===== config.mk =====
export PLATFORM = asap7
export DESIGN_NAME = motor_pwm_drv
export DESIGN_NICKNAME = d
export VERILOG_FILES = /design/src/rtl/motor_pwm_drv_pkg.sv /design/src/rtl/motor_pwm_drv_pwm_gen.sv /design/src/rtl/motor_pwm_drv.sv
export SDC_FILE = /design/constraint.sdc
export NUM_CORES = 1
export LEC_CHECK = 0
export ABC_AREA = 1
export ABC_CLOCK_PERIOD_IN_PS = 650
export BUFFER_PORTS_ARGS = -buffer_cell BUFx3_ASAP7_75t_R
export CAP_MARGIN = 20
export CORE_MARGIN = 1
export CORE_UTILIZATION = 35
export CORNER = WC
export CTS_BUF_LIST = BUFx4_ASAP7_75t_R BUFx8_ASAP7_75t_R
export DETAILED_ROUTE_END_ITERATION = 10
export GPL_TIMING_DRIVEN = 0
export HOLD_SLACK_MARGIN = 8.0
export PLACE_DENSITY = 0.52
export SLEW_MARGIN = 25
export SYNTH_ARGS = -nofsm -noshare
export SYNTH_HDL_FRONTEND = slang
export SYNTH_HIERARCHICAL = 1
export SYNTH_MINIMUM_KEEP_SIZE = 0
export SYNTH_SLANG_ARGS = --single-unit

===== constraint.sdc =====
# times in ps, capacitances in fF
create_clock -name clk -period 650 [get_ports clk]
set_input_delay 0 -clock clk [delete_from_list [all_inputs] [get_ports clk]]
set_output_delay 0 -clock clk [all_outputs]
set_load 1 [all_outputs]

===== src/rtl/motor_pwm_drv_pkg.sv =====
`default_nettype none
// ============================================================================
// Module      : motor_pwm_drv_pkg
// Description : Shared definitions for the H-bridge PWM driver.
//               - Drive-state encoding (RUN/STOP/DEAD/BRAKE).
//               - PWM period derived from the command width.
//               - The two-or-more-copies-faulty predicate, kept here so a
//                 future fault supervisor uses exactly the same rule.
// Revision    : 1.0 - initial release
// ============================================================================
package motor_pwm_drv_pkg;

    // Encoding is visible on state_o, so the values are fixed.
    typedef enum logic [1:0] {
        ST_RUN   = 2'd0,
        ST_STOP  = 2'd1,
        ST_DEAD  = 2'd2,
        ST_BRAKE = 2'd3
    } state_t;

    // Full-scale command equals the number of ticks per PWM period, so the
    // largest command yields 100% duty.
    function automatic int period_of(input int cmd_w);
        return (1 << cmd_w) - 1;
    endfunction

    // True when at least two TMR copies are flagged: the voter can no
    // longer mask the disagreement and the drive must not be trusted.
    function automatic logic fault_multi(input logic [2:0] f);
        return (f[0] & f[1]) | (f[0] & f[2]) | (f[1] & f[2]);
    endfunction

    // States in which the bridge legs may be energised.
    function automatic logic is_drive(input state_t s);
        return (s == ST_RUN) || (s == ST_STOP);
    endfunction

endpackage
`default_nettype wire


===== src/rtl/motor_pwm_drv_pwm_gen.sv =====
`default_nettype none
// ============================================================================
// Module      : motor_pwm_drv_pwm_gen
// Description : PWM timebase. A prescaler divides clk into ticks, a period
//               counter steps once per tick through 0..PER-1, and the
//               compare against the latched duty gives the raw PWM level.
// Ports       : clk, rst      - clock, asynchronous active-high reset
//               clr           - hold prescaler and period counter at 0
//               latch_en      - load latch_val into the duty register
//               latch_val     - duty value to load
//               pwm           - combinational compare cnt < duty
//               eop           - last clk of the current PWM period
// Revision    : 1.0 - initial release
// ============================================================================
module motor_pwm_drv_pwm_gen
    import motor_pwm_drv_pkg::*;
#(
    parameter int CMD_L   = 4,
    parameter int PWM_DIV = 4
) (
    input  logic             clk,
    input  logic             rst,
    input  logic             clr,
    input  logic             latch_en,
    input  logic [CMD_L-1:0] latch_val,
    output logic             pwm,
    output logic             eop
);

    localparam int PER  = period_of(CMD_L);
    localparam int PD_W = (PWM_DIV > 1) ? $clog2(PWM_DIV) : 1;
    localparam logic [PD_W-1:0]  PRESC_LAST = PD_W'(PWM_DIV - 1);
    localparam logic [CMD_L-1:0] CNT_LAST   = CMD_L'(PER - 1);

    logic [PD_W-1:0]  presc;
    logic [CMD_L-1:0] cnt;
    logic [CMD_L-1:0] duty_l;
    logic             tick;

    assign tick = (presc == PRESC_LAST);
    // eop is deliberately not gated by clr: the top derives clr from the
    // next state, which itself depends on eop.
    assign eop  = tick && (cnt == CNT_LAST);
    assign pwm  = (cnt < duty_l);

    always_ff @(posedge clk or posedge rst) begin
        if (rst) begin
            presc <= '0;
        end else if (clr || tick) begin
            presc <= '0;
        end else begin
            presc <= presc + 1'b1;
        end
    end

    always_ff @(posedge clk or posedge rst) begin
        if (rst) begin
            cnt <= '0;
        end else if (clr) begin
            cnt <= '0;
        end else if (tick) begin
            cnt <= (cnt == CNT_LAST) ? '0 : cnt + 1'b1;
        end
    end

    always_ff @(posedge clk or posedge rst) begin
        if (rst) begin
            duty_l <= '0;
        end else if (latch_en) begin
            duty_l <= latch_val;
        end
    end

endmodule
`default_nettype wire


===== src/rtl/motor_pwm_drv.sv =====
`default_nettype none
// ============================================================================
// Module      : motor_pwm_drv
// Description : H-bridge gate driver behind the DTMR majority voter.
//               Converts the voted speed command to PWM on the leg selected
//               by the current direction, sequences reversals through a
//               finish-period STOP and a DEAD gap, and brakes whenever two
//               or more TMR copies are flagged faulty.
// Ports       : clk, rst      - clock, asynchronous active-high reset
//               speed_cmd     - voted speed magnitude
//               dir_cmd       - voted direction, MSB only (1 = reverse)
//               fault         - per-copy fault flags
//               pwm_o         - registered raw PWM
//               leg_a_o       - forward leg gate
//               leg_b_o       - reverse leg gate
//               brake_o       - high while braking
//               state_o       - RUN=0, STOP=1, DEAD=2, BRAKE=3
// Revision    : 1.0 - initial release
// ============================================================================
module motor_pwm_drv
    import motor_pwm_drv_pkg::*;
#(
    parameter int CMD_L    = 4,
    parameter int PWM_DIV  = 4,
    parameter int DEAD_T   = 8,
    parameter int BRK_HOLD = 16
) (
    input  logic             clk,
    input  logic             rst,
    input  logic [CMD_L-1:0] speed_cmd,
    input  logic [CMD_L-1:0] dir_cmd,
    input  logic [2:0]       fault,
    output logic             pwm_o,
    output logic             leg_a_o,
    output logic             leg_b_o,
    output logic             brake_o,
    output logic [1:0]       state_o
);

    localparam int DT_W = $clog2(DEAD_T + 1);
    localparam int HD_W = $clog2(BRK_HOLD + 1);
    localparam logic [DT_W-1:0] DEAD_LAST = DT_W'(DEAD_T - 1);
    localparam logic [HD_W-1:0] HOLD_LAST = HD_W'(BRK_HOLD - 1);

    state_t           state;
    state_t           nxt;
    logic [DT_W-1:0]  dead_cnt;
    logic [HD_W-1:0]  hold_cnt;
    logic             cur_dir;
    logic             dir_req;
    logic             fault_hi;
    logic             dead_last;
    logic             hold_done;
    logic             drive_keep;
    logic             gen_clr;
    logic             gen_latch_en;
    logic [CMD_L-1:0] gen_latch_val;
    logic             gen_pwm;
    logic             gen_eop;
    logic             dir_lsbs_unused;

    assign dir_req         = dir_cmd[CMD_L-1];
    assign dir_lsbs_unused = ^dir_cmd;
    assign fault_hi        = fault_multi(fault);
    assign dead_last       = (state == ST_DEAD) && (dead_cnt == DEAD_LAST);
    assign hold_done       = (state == ST_BRAKE) && (fault == 3'b000) &&
                             (hold_cnt == HOLD_LAST);

    // ------------------------------------------------------------------
    // FSM: state register
    // ------------------------------------------------------------------
    always_ff @(posedge clk or posedge rst) begin
        if (rst) begin
            state <= ST_RUN;
        end else begin
            state <= nxt;
        end
    end

    // ------------------------------------------------------------------
    // FSM: next-state logic. Multi-copy fault overrides everything,
    // including a reversal already in progress.
    // ------------------------------------------------------------------
    always_comb begin
        nxt = state;
        if (fault_hi) begin
            nxt = ST_BRAKE;
        end else begin
            case (state)
                ST_RUN:   if (dir_req != cur_dir) nxt = ST_STOP;
                ST_STOP:  if (gen_eop)            nxt = ST_DEAD;
                ST_DEAD:  if (dead_last)          nxt = ST_RUN;
                ST_BRAKE: if (hold_done)          nxt = ST_DEAD;
                default:                          nxt = ST_RUN;
            endcase
        end
    end

    // ------------------------------------------------------------------
    // FSM: outputs decoded from the registered state
    // ------------------------------------------------------------------
    always_comb begin
        brake_o = (state == ST_BRAKE);
        state_o = state;
    end

    // ------------------------------------------------------------------
    // Sequencing counters and direction
    // ------------------------------------------------------------------
    // Counters run only inside their own state and are zero on entry,
    // since every path into DEAD/BRAKE passes through at least one other
    // state cycle.
    always_ff @(posedge clk or posedge rst) begin
        if (rst) begin
            dead_cnt <= '0;
        end else if (state == ST_DEAD) begin
            dead_cnt <= dead_cnt + 1'b1;
        end else begin
            dead_cnt <= '0;
        end
    end

    // Any nonzero fault bit restarts the fault-free streak.
    always_ff @(posedge clk or posedge rst) begin
        if (rst) begin
            hold_cnt <= '0;
        end else if ((state == ST_BRAKE) && (fault == 3'b000)) begin
            hold_cnt <= hold_cnt + 1'b1;
        end else begin
            hold_cnt <= '0;
        end
    end

    // Direction is re-sampled only at the end of the dead gap, so a
    // command that toggles back during STOP simply lands on the old value.
    always_ff @(posedge clk or posedge rst) begin
        if (rst) begin
            cur_dir <= 1'b0;
        end else if (dead_last && !fault_hi) begin
            cur_dir <= dir_req;
        end
    end

    // ------------------------------------------------------------------
    // PWM timebase control
    // ------------------------------------------------------------------
    // The timebase is held at zero while off and also on the cycle that
    // leaves DEAD, so RUN starts with prescaler and counter both at 0.
    assign gen_clr = !is_drive(state) || !is_drive(nxt);

    // Duty is loaded at period end while driving (speed in RUN, zero at
    // the end of STOP) and forced to zero throughout DEAD and BRAKE.
    assign gen_latch_en  = (gen_eop && is_drive(state)) || !is_drive(state);
    assign gen_latch_val = (state == ST_RUN) ? speed_cmd : '0;

    motor_pwm_drv_pwm_gen #(
        .CMD_L   (CMD_L),
        .PWM_DIV (PWM_DIV)
    ) u_pwm_gen (
        .clk       (clk),
        .rst       (rst),
        .clr       (gen_clr),
        .latch_en  (gen_latch_en),
        .latch_val (gen_latch_val),
        .pwm       (gen_pwm),
        .eop       (gen_eop)
    );

    // ------------------------------------------------------------------
    // Registered gate drive. Gating on both current and next state keeps
    // the legs off from the very first clk of DEAD or BRAKE.
    // ------------------------------------------------------------------
    assign drive_keep = is_drive(state) && is_drive(nxt);

    always_ff @(posedge clk or posedge rst) begin
        if (rst) begin
            pwm_o   <= 1'b0;
            leg_a_o <= 1'b0;
            leg_b_o <= 1'b0;
        end else begin
            pwm_o   <= drive_keep && gen_pwm;
            leg_a_o <= drive_keep && gen_pwm && !cur_dir;
            leg_b_o <= drive_keep && gen_pwm &&  cur_dir;
        end
    end

endmodule
`default_nettype wire


* After elaboration in Yosys (flattened, before gate mapping)
Cells that the tools add are included.
** Cells by class
- Eq/ne operators :: 9
- Bitwise logic cells :: 5
- Muxes and demuxes :: 13
- $lt $le $gt $ge :: 1
- Reductions and logical operators :: 23
- Add/sub/neg operators :: 4
** Operators with widths (number)
- two-way mux 4 bit :: 5
- two-way mux 2 bit :: 6
- logical AND 1 bit :: 10
- adder 4 x 1 -> 4 bit, second input constant :: 2
- one-hot mux 2 bit (4 select lines) :: 1
- == test 2 bit, second input constant :: 3
- adder 5 x 1 -> 5 bit, second input constant :: 1
- == test 5 x 4 -> 1 bit, second input constant :: 1
- logical OR 1 bit :: 5
- two-way mux 5 bit :: 1
- == test 2 x 1 -> 1 bit, second input constant :: 2
- == test 4 x 3 -> 1 bit, second input constant :: 1
- == test 4 bit, second input constant :: 1
- logical NOT 1 bit :: 4
- logical NOT 2 bit :: 2
- < comparator 4 bit :: 1
- bitwise AND 1 bit :: 3
- logical NOT 3 bit :: 1
- adder 2 x 1 -> 2 bit, second input constant :: 1
- bitwise OR 1 bit :: 2
- nonzero test 2 bit :: 1
- != test 1 bit :: 1
** Storage, ports and cells
- Register bits :: 25
- Logic and storage cells :: 65
- Output and inout port bits :: 6

* Longest topological paths before layout
Gate-level depths: netlist of the first run.
- Word-level depth :: 12
- Gate-level depth with buffers :: 13
- Mapped depth without buffers :: 13

* Cells and area by module
The synthesis of the first run kept the hierarchy.
** By module, submodules not included
- motor_pwm_drv :: cells each 93, instances 1, area each 13.035 sq um
- motor_pwm_drv_pwm_gen :: cells each 65, instances 1, area each 9.025 sq um

* Least setup slack after synthesis of the first run
OpenSTA, ideal clock, no wires.
- Path kind :: register -> register
- Start :: register u_pwm_gen.cnt[0]
- End :: register u_pwm_gen.cnt[0]
- Required time :: 614.9 ps
- Library setup time :: 35.1 ps
- Stages on the path, launching flop included :: 13
- Arrival time :: 472.4 ps
- Path slack :: 142.5 ps
- Buffers on the path :: 0
- Cell sequence :: DFFASRHQNx1 INVx4 NOR2x2 NAND2x1 NOR2x1 INVx1 AOI21x1 AOI21x1 NAND2x1 INVx3 OAI21x1 NAND2x1 AND3x2
** Between the ends
- Word-level cells in the longest chain between the ends :: 10
- Elaborated cells between the ends (all ways) :: 15
- Those cells by class :: 1 x add/sub; 2 x eq/ne; 6 x mux; 6 x reduce/logical
** Ends and longest elaborated chain
- start: declaration :: RTL line motor_pwm_drv_pwm_gen.sv:36 : logic [CMD_L-1:0] cnt;
- start signal: assignment :: RTL line motor_pwm_drv_pwm_gen.sv:62 : cnt <= (cnt == CNT_LAST) ? '0 : cnt + 1'b1;
- == test 4 bit (*) :: RTL line motor_pwm_drv_pwm_gen.sv:43 : assign eop = tick && (cnt == CNT_LAST);
- logical AND 1 bit (*) :: RTL line motor_pwm_drv_pwm_gen.sv:43
- via gen_eop :: RTL line motor_pwm_drv.sv:59 : logic gen_eop;
- two-way mux 2 bit (*) :: RTL line motor_pwm_drv.sv:91 : ST_STOP: if (gen_eop) nxt = ST_DEAD;
- one-hot mux 2 bit (4 select lines) (*) :: RTL line motor_pwm_drv.sv:89 : case (state)
- two-way mux 2 bit (*) :: RTL line motor_pwm_drv.sv:86 : if (fault_hi) begin
- == test 2 x 1 -> 1 bit or logical NOT 2 bit (tied branches) :: RTL line motor_pwm_drv_pkg.sv:35 : return (s == ST_RUN) || (s == ST_STOP);
- logical OR 1 bit (*) :: RTL line motor_pwm_drv_pkg.sv:35
- logical NOT 1 bit (*) :: RTL line motor_pwm_drv.sv:149 : assign gen_clr = !is_drive(state) || !is_drive(nxt);
- logical OR 1 bit (*) :: RTL line motor_pwm_drv.sv:149
- via gen_clr :: RTL line motor_pwm_drv.sv:55 : logic gen_clr;
- two-way mux 4 bit or nonzero test 2 bit (tied branches)
Mark *: on every way through the listed nets, which the timed path passes. The rest lies on a longest branch. The select of a mux whose other input is x is not followed.
A chain may end at the register's enable or synchronous reset.

* Worst setup path after layout of the first run
- Start :: register u_pwm_gen.cnt[0]
- End :: register u_pwm_gen.cnt[2]
The elaborated chain is that of the path after synthesis.

==> impl_results.html, run 1 <==
<table>
<tr><th>Metric</th><th>Value</th></tr>
<tr><th colspan="2">Route</th></tr>
<tr><td>Wire length reported by the detailed router</td><td>347 um</td></tr>
<tr><td>Remaining antenna violation count after routing</td><td>0</td></tr>
<tr><td>Mean number of vias per cell</td><td>5.100</td></tr>
<tr><td>1st-iter DRT viols</td><td>31</td></tr>
<tr><td>Residual DRC count</td><td>0</td></tr>
<tr><td>Detailed Routing Iterations Pass 1</td><td>2</td></tr>
<tr><td>DR WL/cell</td><td>1.235 um</td></tr>
<tr><td>Total vias in the final route</td><td>1433</td></tr>
<tr><th colspan="2">STA</th></tr>
<tr><td>Final Hold Viols</td><td>0</td></tr>
<tr><td>Slew at the pin closest to its max-slew limit</td><td>206.3 ps</td></tr>
<tr><td>Fmax achieved</td><td>1858 MHz</td></tr>
<tr><td>Post-route clock skew</td><td>5.073 ps</td></tr>
<tr><td>Rel. slew slack</td><td>35.53%</td></tr>
<tr><td>Aggregate negative setup slack</td><td>0 ps</td></tr>
<tr><td>Post-route fraction of the period consumed by the critical path</td><td>82.80%</td></tr>
<tr><td>Finish-stage setup viols</td><td>0</td></tr>
<tr><td>Min Tclk post-route</td><td>538.2 ps</td></tr>
<tr><td>Unrepaired setup endpoints after global routing</td><td>no</td></tr>
<tr><td>Pins Over Slew Limit</td><td>0</td></tr>
<tr><th colspan="2">Die</th></tr>
<tr><td>Cell row count</td><td>29</td></tr>
<tr><td>I/O pin count</td><td>19</td></tr>
<tr><td>Area of the placeable core</td><td>61.73 sq um</td></tr>
<tr><td>Vert. Die Dim</td><td>9.938 um</td></tr>
<tr><td>Area of the die</td><td>98.76 sq um</td></tr>
<tr><td>Starting Density</td><td>35.74%</td></tr>
<tr><td>Die width</td><td>9.938 um</td></tr>
<tr><th colspan="2">Pwr</th></tr>
<tr><td>Power per Cell Area</td><td>1557 nW/um^2</td></tr>
<tr><td>Reported leakage power</td><td>318.0 nW</td></tr>
<tr><td>Worst IR drop on VDD</td><td>0.0006212 V</td></tr>
<tr><th colspan="2">Critical path</th></tr>
<tr><td>Register-to-register path setup slack</td><td>112 ps</td></tr>
<tr><td>Required arrival time at the worst endpoint</td><td>701 ps</td></tr>
<tr><td>Maximum fanout count along the critical path</td><td>5</td></tr>
<tr><td>Data arrival time of the critical path</td><td>589 ps</td></tr>
<tr><td>Element type at the critical path start</td><td>register</td></tr>
<tr><td>Worst Setup Path Type</td><td>register to register</td></tr>
<tr><td>Critical Path End Type</td><td>register</td></tr>
<tr><th colspan="2">GRT</th></tr>
<tr><td>Largest net degree at the start of global routing</td><td>16</td></tr>
<tr><td>Total routing resource utilization after global routing</td><td>4.642%</td></tr>
<tr><td>Total global routing overflow</td><td>0</td></tr>
<tr><td>Vias in the first global route</td><td>1430</td></tr>
<tr><td>First-pass GRT wire length</td><td>598 um</td></tr>
<tr><th colspan="2">Cells and area</th></tr>
<tr><td>Fillers</td><td>325</td></tr>
<tr><td>FF/Latch Area</td><td>9.477 sq um</td></tr>
<tr><td>Final nets</td><td>237</td></tr>
<tr><td>Commonest cells after routing, fill and taps aside</td><td>25 x INVx1_ASAP7_75t_R, 25 x DFFASRHQNx1_ASAP7_75t_R, 25 x TIEHIx1_ASAP7_75t_R</td></tr>
<tr><td>Synthesis-to-finish area growth</td><td>27.43%</td></tr>
<tr><td>Multi-input logic area</td><td>10.10 sq um</td></tr>
<tr><td>Final design instance area without fill</td><td>28.11 sq um</td></tr>
<tr><td>Proportion of layout cells with a drive suffix above 1</td><td>31.39%</td></tr>
<tr><td>Final Instance Count excl. Fillers</td><td>281</td></tr>
<tr><td>Number of antenna cells inserted</td><td>0</td></tr>
<tr><th colspan="2">Clock network</th></tr>
<tr><td>Clock sinks</td><td>25</td></tr>
<tr><td>CTS Root Buffer Type</td><td>BUFx4_ASAP7_75t_R</td></tr>
<tr><td>Number of buffers inserted during clock tree synthesis</td><td>3</td></tr>
<tr><td>Clock tree from TritonCTS</td><td>built</td></tr>
<tr><td>Post-CTS sizing</td><td>0</td></tr>
<tr><td>Max Buffers Root-to-Sink</td><td>2</td></tr>
<tr><td>Level count of the clock H-tree</td><td>1</td></tr>
<tr><td>Clock insertion delay at the later pin of the skew report</td><td>78 ps</td></tr>
<tr><td>Post-CTS clock slew at the launch and capture registers of the worst setup and hold paths</td><td>41 ps</td></tr>
<tr><th colspan="2">Placed design</th></tr>
<tr><td>Detailed-placement wirelength estimate</td><td>266.6 um</td></tr>
<tr><td>Placed cells</td><td>254</td></tr>
<tr><td>Post-Place Cell Area</td><td>26.07 sq um</td></tr>
<tr><td>Routability Congestion</td><td>0.5152</td></tr>
<tr><td>Number of I/O port buffers</td><td>15</td></tr>
<tr><th colspan="2">Run</th></tr>
<tr><td>Max-cap violations</td><td>0</td></tr>
<tr><th colspan="2">Synthesis</th></tr>
<tr><td>Post-synthesis instance area</td><td>22.06 sq um</td></tr>
<tr><td>Sequential fraction of the synthesis area</td><td>42.96%</td></tr>
<tr><td>Number of library cell types mapped by synthesis</td><td>26</td></tr>
<tr><td>Cells after synthesis</td><td>158</td></tr>
<tr><td>Total of flip-flops plus latches after synthesis</td><td>25</td></tr>
<tr><td>Yosys warning total</td><td>33</td></tr>
<tr><td>Post-synthesis area per instance</td><td>0.1396 sq um</td></tr>
<tr><th colspan="2">Status</th></tr>
<tr><td>Result of the run</td><td>complete, no violations</td></tr>
<tr><th colspan="2">Min path</th></tr>
<tr><td>Path category of the worst min-delay check</td><td>input pin to asynchronous set/reset pin</td></tr>
</table>
cell families after synthesis:
| family | count (synthesis) | synth area share (%) |
|---|---|---|
| and+or+nand+nor | 60 | 27.23 |
| buffers and inverters | 36 | 10.84 |
| AOI/OAI and AO/OA | 28 | 13.75 |
| DFF | 25 | 42.96 |
| xor gates and xnor gates | 5 | 3.635 |
| adders and majority gates | 2 | 1.190 |
| other | 2 | 0.3966 |
cell type report:
class / instances / share of cell area, %
Buffer: 3 / 2.127
Clock buffer: 3 / 1.089
Clock inverter: 1 / 0.2075
Inverter: 33 / 6.380
Multi-Input combinational cell: 95 / 35.94
Sequential cell: 25 / 33.71
Tap cell: 58 / 6.017
Tie cell: 25 / 3.890
Timing Repair Buffer: 38 / 10.63
path summary, 6_finish.rpt:
kind,cells past startpoint,endpoint,from
max,13,u_pwm_gen/cnt[2],u_pwm_gen/cnt[0]
min,5,u_pwm_gen/cnt[3],rst
max reg2reg,13,u_pwm_gen/cnt[2],u_pwm_gen/cnt[0]
min reg2reg,1,u_pwm_gen/presc[1],u_pwm_gen/presc[1]
max in group asynchronous,4,dead_cnt[1],rst
min in group clk,5,hold_cnt[3],fault[2]
repair_timing:
action,in CTS,in global routing
hold endpoints to repair,37,0
hold buffers,23,0
setup buffers,0,0
where the power goes:
group / internal (mW) / switching, mW / leakage [nW] / total (mW)
sequential: 0.0201 / 0.0000948 / 47.5 / 0.0203
clock: 0.00688 / 0.0107 / 5.66 / 0.0176
combinational: 0.00261 / 0.00300 / 265 / 0.00588
critical path, stage by stage (launching register included):
cell and delay [ps]:
DFFASRHQNx1_ASAP7_75t_R 141, INVx4_ASAP7_75t_R 30, NOR2x2_ASAP7_75t_R 22, NAND2x1_ASAP7_75t_R 36
NOR2x1_ASAP7_75t_R 31, INVx1_ASAP7_75t_R 20, AOI21x1_ASAP7_75t_R 18, AOI21x1_ASAP7_75t_R 37
NAND2x1_ASAP7_75t_R 41, INVx3_ASAP7_75t_R 25, OAI21x1_ASAP7_75t_R 42, INVx3_ASAP7_75t_R 32
NAND2x1_ASAP7_75t_R 21, OAI21x1_ASAP7_75t_R 14
per-stage QoR:
stage	hold slack [ps]	total power [mW]	setup WS, ps	utilization, %
after global placement	32.55	0.02510	109.5	42.23
after detailed placement	33.49	0.02511	108.2	42.23
after CTS	8.053	0.04461	106.2	45.54
after floorplan	4.282	0.02362	142.5	-
after global routing	10.91	0.04584	84.53	45.54
final	9.269	0.04376	111.8	45.54
sequential cells by signal, summed over array words and instances (netlist names):
signal            cells
cur_dir               1
u_pwm_gen/cnt         4
pwm_o                 1
u_pwm_gen/duty_l      4
leg_a_o               1
state_o               2
leg_b_o               1
u_pwm_gen/presc       2
hold_cnt              5
dead_cnt              4
Yosys cell counts:
library cell / number / share of area [%]
AND2x2_ASAP7_75t_R: 2 / 0.79
AND3x1_ASAP7_75t_R: 8 / 3.2
AND3x2_ASAP7_75t_R: 1 / 0.46
AO21x1_ASAP7_75t_R: 7 / 2.8
AOI21x1_ASAP7_75t_R: 9 / 4.8
BUFx12f_ASAP7_75t_R: 2 / 2.4
BUFx2_ASAP7_75t_R: 1 / 0.33
DFFASRHQNx1_ASAP7_75t_R: 25 / 43
INVx1_ASAP7_75t_R: 25 / 5.0
INVx2_ASAP7_75t_R: 3 / 0.79
INVx3_ASAP7_75t_R: 2 / 0.66
INVx4_ASAP7_75t_R: 1 / 0.40
INVx8_ASAP7_75t_R: 2 / 1.3
MAJx2_ASAP7_75t_R: 2 / 1.2
NAND2x1_ASAP7_75t_R: 17 / 6.7
NAND2x2_ASAP7_75t_R: 1 / 0.66
NAND3x1_ASAP7_75t_R: 4 / 2.9
NOR2x1_ASAP7_75t_R: 19 / 7.5
NOR2x2_ASAP7_75t_R: 3 / 2.0
NOR3x1_ASAP7_75t_R: 3 / 2.2
OA21x2_ASAP7_75t_R: 2 / 0.93
OAI21x1_ASAP7_75t_R: 10 / 5.3
OR2x2_ASAP7_75t_R: 1 / 0.40
OR3x1_ASAP7_75t_R: 1 / 0.40
TIEHIx1_ASAP7_75t_R: 2 / 0.40
XOR2x2_ASAP7_75t_R: 5 / 3.6
per-layer routing:
| layer | track usage, % | routed length, um | vias to the layer above |
|---|---|---|---|
| M1 | - | - | 587 |
| M2 | 9.751 | 142 | 803 |
| M3 | 10.06 | 182 | 30 |
| M4 | 1.117 | 12 | 13 |
| M5 | 1.510 | 9 | 0 |
| M6 | 0 | 0 | 0 |
| M7 | 0 | 0 | - |
(Power assumes the default switching activity.)
==> run 2: changes to the inputs <==
--- a/config.mk
+++ b/config.mk
@@ -5,8 +5,8 @@
 export SDC_FILE = /design/constraint.sdc
 export NUM_CORES = 1
 export LEC_CHECK = 0
-export ABC_AREA = 1
-export ABC_CLOCK_PERIOD_IN_PS = 650
+export ABC_AREA = 0
+export ABC_CLOCK_PERIOD_IN_PS = 440
 export BUFFER_PORTS_ARGS = -buffer_cell BUFx3_ASAP7_75t_R
 export CAP_MARGIN = 20
 export CORE_MARGIN = 1
@@ -16,7 +16,7 @@
 export DETAILED_ROUTE_END_ITERATION = 10
 export GPL_TIMING_DRIVEN = 0
 export HOLD_SLACK_MARGIN = 8.0
-export PLACE_DENSITY = 0.52
+export PLACE_DENSITY = 0.55
 export SLEW_MARGIN = 25
 export SYNTH_ARGS = -nofsm -noshare
 export SYNTH_HDL_FRONTEND = slang
==> constraint.sdc (replaced) <==
# times in ps, capacitances in fF
create_clock -name clk -period 440 [get_ports clk]
set_input_delay 0 -clock clk [delete_from_list [all_inputs] [get_ports clk]]
set_output_delay 0 -clock clk [all_outputs]
set_load 1 [all_outputs]
==> impl_results.html, run 2 <==
<table>
<tr><th>Metric</th><th>Value</th></tr>
<tr><th colspan="2">Status</th></tr>
<tr><td>Result of the run</td><td>complete, no violations</td></tr>
<tr><th colspan="2">Cells and area</th></tr>
<tr><td>Number of antenna cells inserted</td><td>0 (unchanged)</td></tr>
<tr><td>Final nets</td><td>214 (-9.7%)</td></tr>
<tr><td>Commonest cells after routing, fill and taps aside</td><td>25 x BUFx2_ASAP7_75t_R, 25 x DFFASRHQNx1_ASAP7_75t_R, 25 x TIEHIx1_ASAP7_75t_R</td></tr>
<tr><td>Final Instance Count excl. Fillers</td><td>254 (-9.6%)</td></tr>
<tr><td>Register with the most flip-flops</td><td>hold_cnt</td></tr>
<tr><td>Fillers</td><td>294 (-9.5%)</td></tr>
<tr><td>Proportion of layout cells with a drive suffix above 1</td><td>42.00% (+11 points)</td></tr>
<tr><td>Number of flip-flops under the largest register name</td><td>5 (unchanged)</td></tr>
<tr><td>Synthesis-to-finish area growth</td><td>30.39%</td></tr>
<tr><td>Final design instance area without fill</td><td>24.96 sq um (-11%)</td></tr>
<tr><td>Multi-input logic area</td><td>7.742 sq um (-23%)</td></tr>
<tr><td>FF/Latch Area</td><td>9.477 sq um (unchanged)</td></tr>
<tr><td>Final core utilization</td><td>46.62% (+1.1 points)</td></tr>
<tr><th colspan="2">Clock network</th></tr>
<tr><td>Level count of the clock H-tree</td><td>1 (unchanged)</td></tr>
<tr><td>Clock insertion delay at the later pin of the skew report</td><td>77 ps (about the same)</td></tr>
<tr><td>Post-CTS clock slew at the launch and capture registers of the worst setup and hold paths</td><td>39 ps (-2 ps)</td></tr>
<tr><td>Number of buffers inserted during clock tree synthesis</td><td>3 (unchanged)</td></tr>
<tr><td>CTS Root Buffer Type</td><td>BUFx4_ASAP7_75t_R</td></tr>
<tr><td>Post-CTS sizing</td><td>0 (unchanged)</td></tr>
<tr><td>Clock tree from TritonCTS</td><td>built</td></tr>
<tr><td>Max Buffers Root-to-Sink</td><td>2 (unchanged)</td></tr>
<tr><td>Clock sinks</td><td>25 (unchanged)</td></tr>
<tr><th colspan="2">Die</th></tr>
<tr><td>Area of the die</td><td>88.27 sq um (-11%)</td></tr>
<tr><td>Die width</td><td>9.395 um (-5.5%)</td></tr>
<tr><td>Vert. Die Dim</td><td>9.395 um (-5.5%)</td></tr>
<tr><td>Starting Density</td><td>35.76% (about the same)</td></tr>
<tr><td>Area of the placeable core</td><td>53.54 sq um (-13%)</td></tr>
<tr><td>Cell row count</td><td>27 (-6.9%)</td></tr>
<tr><td>I/O pin count</td><td>19 (unchanged)</td></tr>
<tr><th colspan="2">STA</th></tr>
<tr><td>Min Tclk post-route</td><td>427.2 ps (-111.0 ps)</td></tr>
<tr><td>Slew at the pin closest to its max-slew limit</td><td>192.5 ps (-13.78 ps)</td></tr>
<tr><td>Fmax achieved</td><td>2341 MHz (+26%)</td></tr>
<tr><td>Rel. slew slack</td><td>39.84% (+4.3 points)</td></tr>
<tr><td>Worst hold margin</td><td>8.835 ps (-0.4349 ps)</td></tr>
<tr><td>Final Hold Viols</td><td>0 (unchanged)</td></tr>
<tr><td>Post-route clock skew</td><td>4.719 ps (-0.3541 ps)</td></tr>
<tr><td>Unrepaired setup endpoints after global routing</td><td>no</td></tr>
<tr><td>Post-route fraction of the period consumed by the critical path</td><td>97.09% (+14 points)</td></tr>
<tr><td>Finish-stage setup viols</td><td>0 (unchanged)</td></tr>
<tr><td>Pins Over Slew Limit</td><td>0 (unchanged)</td></tr>
<tr><th colspan="2">GRT</th></tr>
<tr><td>Largest net degree at the start of global routing</td><td>16 (unchanged)</td></tr>
<tr><td>Total global routing overflow</td><td>0 (unchanged)</td></tr>
<tr><td>Total routing resource utilization after global routing</td><td>4.957% (+0.32 points)</td></tr>
<tr><td>Vias in the first global route</td><td>1268 (-11%)</td></tr>
<tr><td>First-pass GRT wire length</td><td>564 um (-5.7%)</td></tr>
<tr><th colspan="2">Synthesis</th></tr>
<tr><td>Main synth FF type</td><td>DFFASRHQNx1_ASAP7_75t_R</td></tr>
<tr><td>Sequential fraction of the synthesis area</td><td>49.50% (+6.5 points)</td></tr>
<tr><td>Fraction of post-synthesis cell area in the top cell type by area</td><td>49.50% (+6.5 points)</td></tr>
<tr><td>Yosys warning total</td><td>33 (unchanged)</td></tr>
<tr><td>Post-synthesis area per instance</td><td>0.1397 sq um (about the same)</td></tr>
<tr><td>Post-synthesis instance area</td><td>19.14 sq um (-13%)</td></tr>
<tr><td>Top cells by area, synth</td><td>DFFASRHQNx1_ASAP7_75t_R 50%, INVx1_ASAP7_75t_R 5.7%, AND3x1_ASAP7_75t_R 5.0%</td></tr>
<tr><td>Ys async rst share</td><td>100.0% (unchanged)</td></tr>
<tr><td>Number of library cell types mapped by synthesis</td><td>29 (+12%)</td></tr>
<tr><td>Synth cell count leaders</td><td>25 x DFFASRHQNx1_ASAP7_75t_R, 25 x INVx1_ASAP7_75t_R, 11 x AND3x1_ASAP7_75t_R, 10 x AND2x2_ASAP7_75t_R, 9 x OA21x2_ASAP7_75t_R</td></tr>
<tr><td>Total of flip-flops plus latches after synthesis</td><td>25 (unchanged)</td></tr>
<tr><td>Most area-hungry cell type in the Yosys netlist</td><td>DFFASRHQNx1_ASAP7_75t_R</td></tr>
<tr><td>Cells after synthesis</td><td>137 (-13%)</td></tr>
<tr><th colspan="2">Pwr</th></tr>
<tr><td>Final total power</td><td>0.06462 mW (+48%)</td></tr>
<tr><td>Fraction of power consumed by combinational cells</td><td>11.7% (-1.7 points)</td></tr>
<tr><td>Worst IR drop on VDD</td><td>0.001056 V (+70%)</td></tr>
<tr><td>Clock power frac</td><td>40.4% (about the same)</td></tr>
<tr><td>Reported leakage power</td><td>281.7 nW (-11%)</td></tr>
<tr><td>Net switching power</td><td>0.02007 mW (+45%)</td></tr>
<tr><td>Internal power</td><td>0.04427 mW (+50%)</td></tr>
<tr><td>Power per Cell Area</td><td>2589 nW/um^2 (+66%)</td></tr>
<tr><td>Sequential share of power</td><td>47.9% (+1.6 points)</td></tr>
<tr><td>Switching Share</td><td>31.05% (-0.55 points)</td></tr>
<tr><th colspan="2">Critical path</th></tr>
<tr><td>Critical Path, Cell by Cell</td><td>OR3x1, OR4x2, INVx2, NAND2x1, INVx1, OR3x1, INVx2, OA211x2, BUFx2</td></tr>
<tr><td>Delay of the slowest critical-path stage</td><td>102 ps (-39 ps)</td></tr>
<tr><td>Maximum fanout count along the critical path</td><td>6 (+1)</td></tr>
<tr><td>Cell with the largest stage delay on the worst path</td><td>DFFASRHQNx1_ASAP7_75t_R</td></tr>
<tr><td>Critical Path End Type</td><td>register</td></tr>
<tr><td>Element type at the critical path start</td><td>register</td></tr>
<tr><td>Worst Setup Path Type</td><td>register to register</td></tr>
<tr><td>Combined buffer and inverter count along the critical path</td><td>4 (unchanged)</td></tr>
<tr><td>Required arrival time at the worst endpoint</td><td>518 ps (-183 ps)</td></tr>
<tr><td>Data arrival time of the critical path</td><td>505 ps (-84 ps)</td></tr>
<tr><td>Cell family with most CP delay</td><td>simple AND/OR/NAND/NOR gates</td></tr>
<tr><th colspan="2">Route</th></tr>
<tr><td>Mean number of vias per cell</td><td>5.240 (+2.8%)</td></tr>
<tr><td>Wire length reported by the detailed router</td><td>331 um (-4.6%)</td></tr>
<tr><td>Detailed Routing Iterations Pass 1</td><td>2 (unchanged)</td></tr>
<tr><td>1st-iter DRT viols</td><td>18 (-42%)</td></tr>
<tr><td>Residual DRC count</td><td>0 (unchanged)</td></tr>
<tr><td>DR WL/cell</td><td>1.303 um (+5.5%)</td></tr>
<tr><td>Total vias in the final route</td><td>1331 (-7.1%)</td></tr>
<tr><td>Remaining antenna violation count after routing</td><td>0 (unchanged)</td></tr>
<tr><th colspan="2">Placed design</th></tr>
<tr><td>Routability Congestion</td><td>0.5460 (+6.0%)</td></tr>
<tr><td>Detailed-placement wirelength estimate</td><td>234.5 um (-12%)</td></tr>
<tr><td>Number of I/O port buffers</td><td>15 (unchanged)</td></tr>
<tr><td>Placed cells</td><td>229 (-9.8%)</td></tr>
<tr><td>Post-Place Cell Area</td><td>23.07 sq um (-12%)</td></tr>
<tr><th colspan="2">Run</th></tr>
<tr><td>Max-cap violations</td><td>0 (unchanged)</td></tr>
<tr><th colspan="2">Min path</th></tr>
<tr><td>Path category of the worst min-delay check</td><td>input pin to register</td></tr>
</table>
## run 2: layout make-up
class / instances / share of cell area (%)
repair buffers: 36 / 11.39
multi-input cells: 76 / 31.02
clock buffers: 3 / 1.227
flip-flops and latches: 25 / 37.97
clock inverters: 1 / 0.2336
well taps: 54 / 6.308
tie cells: 25 / 4.381
plain buffers: 7 / 2.453
inverters: 27 / 5.023
## run 2: cell families after synthesis
family	share of synthesized area, %
xor+xnor	4.189
flops	49.50
compound gates	14.09
fa+ha+maj	0.6855
other cells	0.4570
buf+inv	9.596
simple gates	21.48
## run 2: layer usage
metal  wire (um)  track usage (%)  vias up
M1             -                -      539
M2           136            10.81      735
M3           162            10.54       49
M4            26            1.490        8
M5             6            1.120        0
M6             0                0        0
M7             0                0        -
## run 2: worst reg2reg max path: stages, from the launching register on
cell and delay [ps]:
DFFASRHQNx1_ASAP7_75t_R 102, OR3x1_ASAP7_75t_R 56, OR4x2_ASAP7_75t_R 67, INVx2_ASAP7_75t_R 16
NAND2x1_ASAP7_75t_R 21, INVx1_ASAP7_75t_R 16, OR3x1_ASAP7_75t_R 36, INVx2_ASAP7_75t_R 26
OA211x2_ASAP7_75t_R 60, BUFx2_ASAP7_75t_R 30
## run 2: final timing paths
kind                                   from                   to  slack [ps]  cells past startpoint
setup reg to reg           u_pwm_gen/cnt[1]     u_pwm_gen/cnt[1]          13                      9
hold / removal                 speed_cmd[1]  u_pwm_gen/duty_l[1]           9                      6
setup / recovery           u_pwm_gen/cnt[1]     u_pwm_gen/cnt[1]          13                      9
max in group asynchronous               rst           state_o[1]         380                      4
hold reg to reg                 hold_cnt[3]          hold_cnt[3]         104                      2
min in group asynchronous               rst  u_pwm_gen/duty_l[1]          10                      5
## run 2: power groups by stage
stage / registers (mW) / logic (mW) / clock network [mW]
after floorplan: 0.0319 / 0.00369 / 0
after global placement: 0.0320 / 0.00567 / 0
after detailed placement: 0.0320 / 0.00572 / 0
after CTS: 0.0309 / 0.00756 / 0.0269
after global routing: 0.0310 / 0.00807 / 0.0278
final: 0.0309 / 0.00755 / 0.0261
## run 2: repair_timing
action / 4_1_cts / 5_1_grt
endpoints found under the hold margin: 38 / 0
endpoints found under the setup margin: 6 / 0
setup buffers: 6 / 0
hold buffers: 15 / 0
## run 2: stage by stage
stage	setup WS [ps]	setup TNS (ps)
after global routing	1.132	0
final	12.82	0
after detailed placement	-22.61	-46.94
after floorplan	1.509	0
after CTS	14.24	0
after global placement	-18.04	-34.11
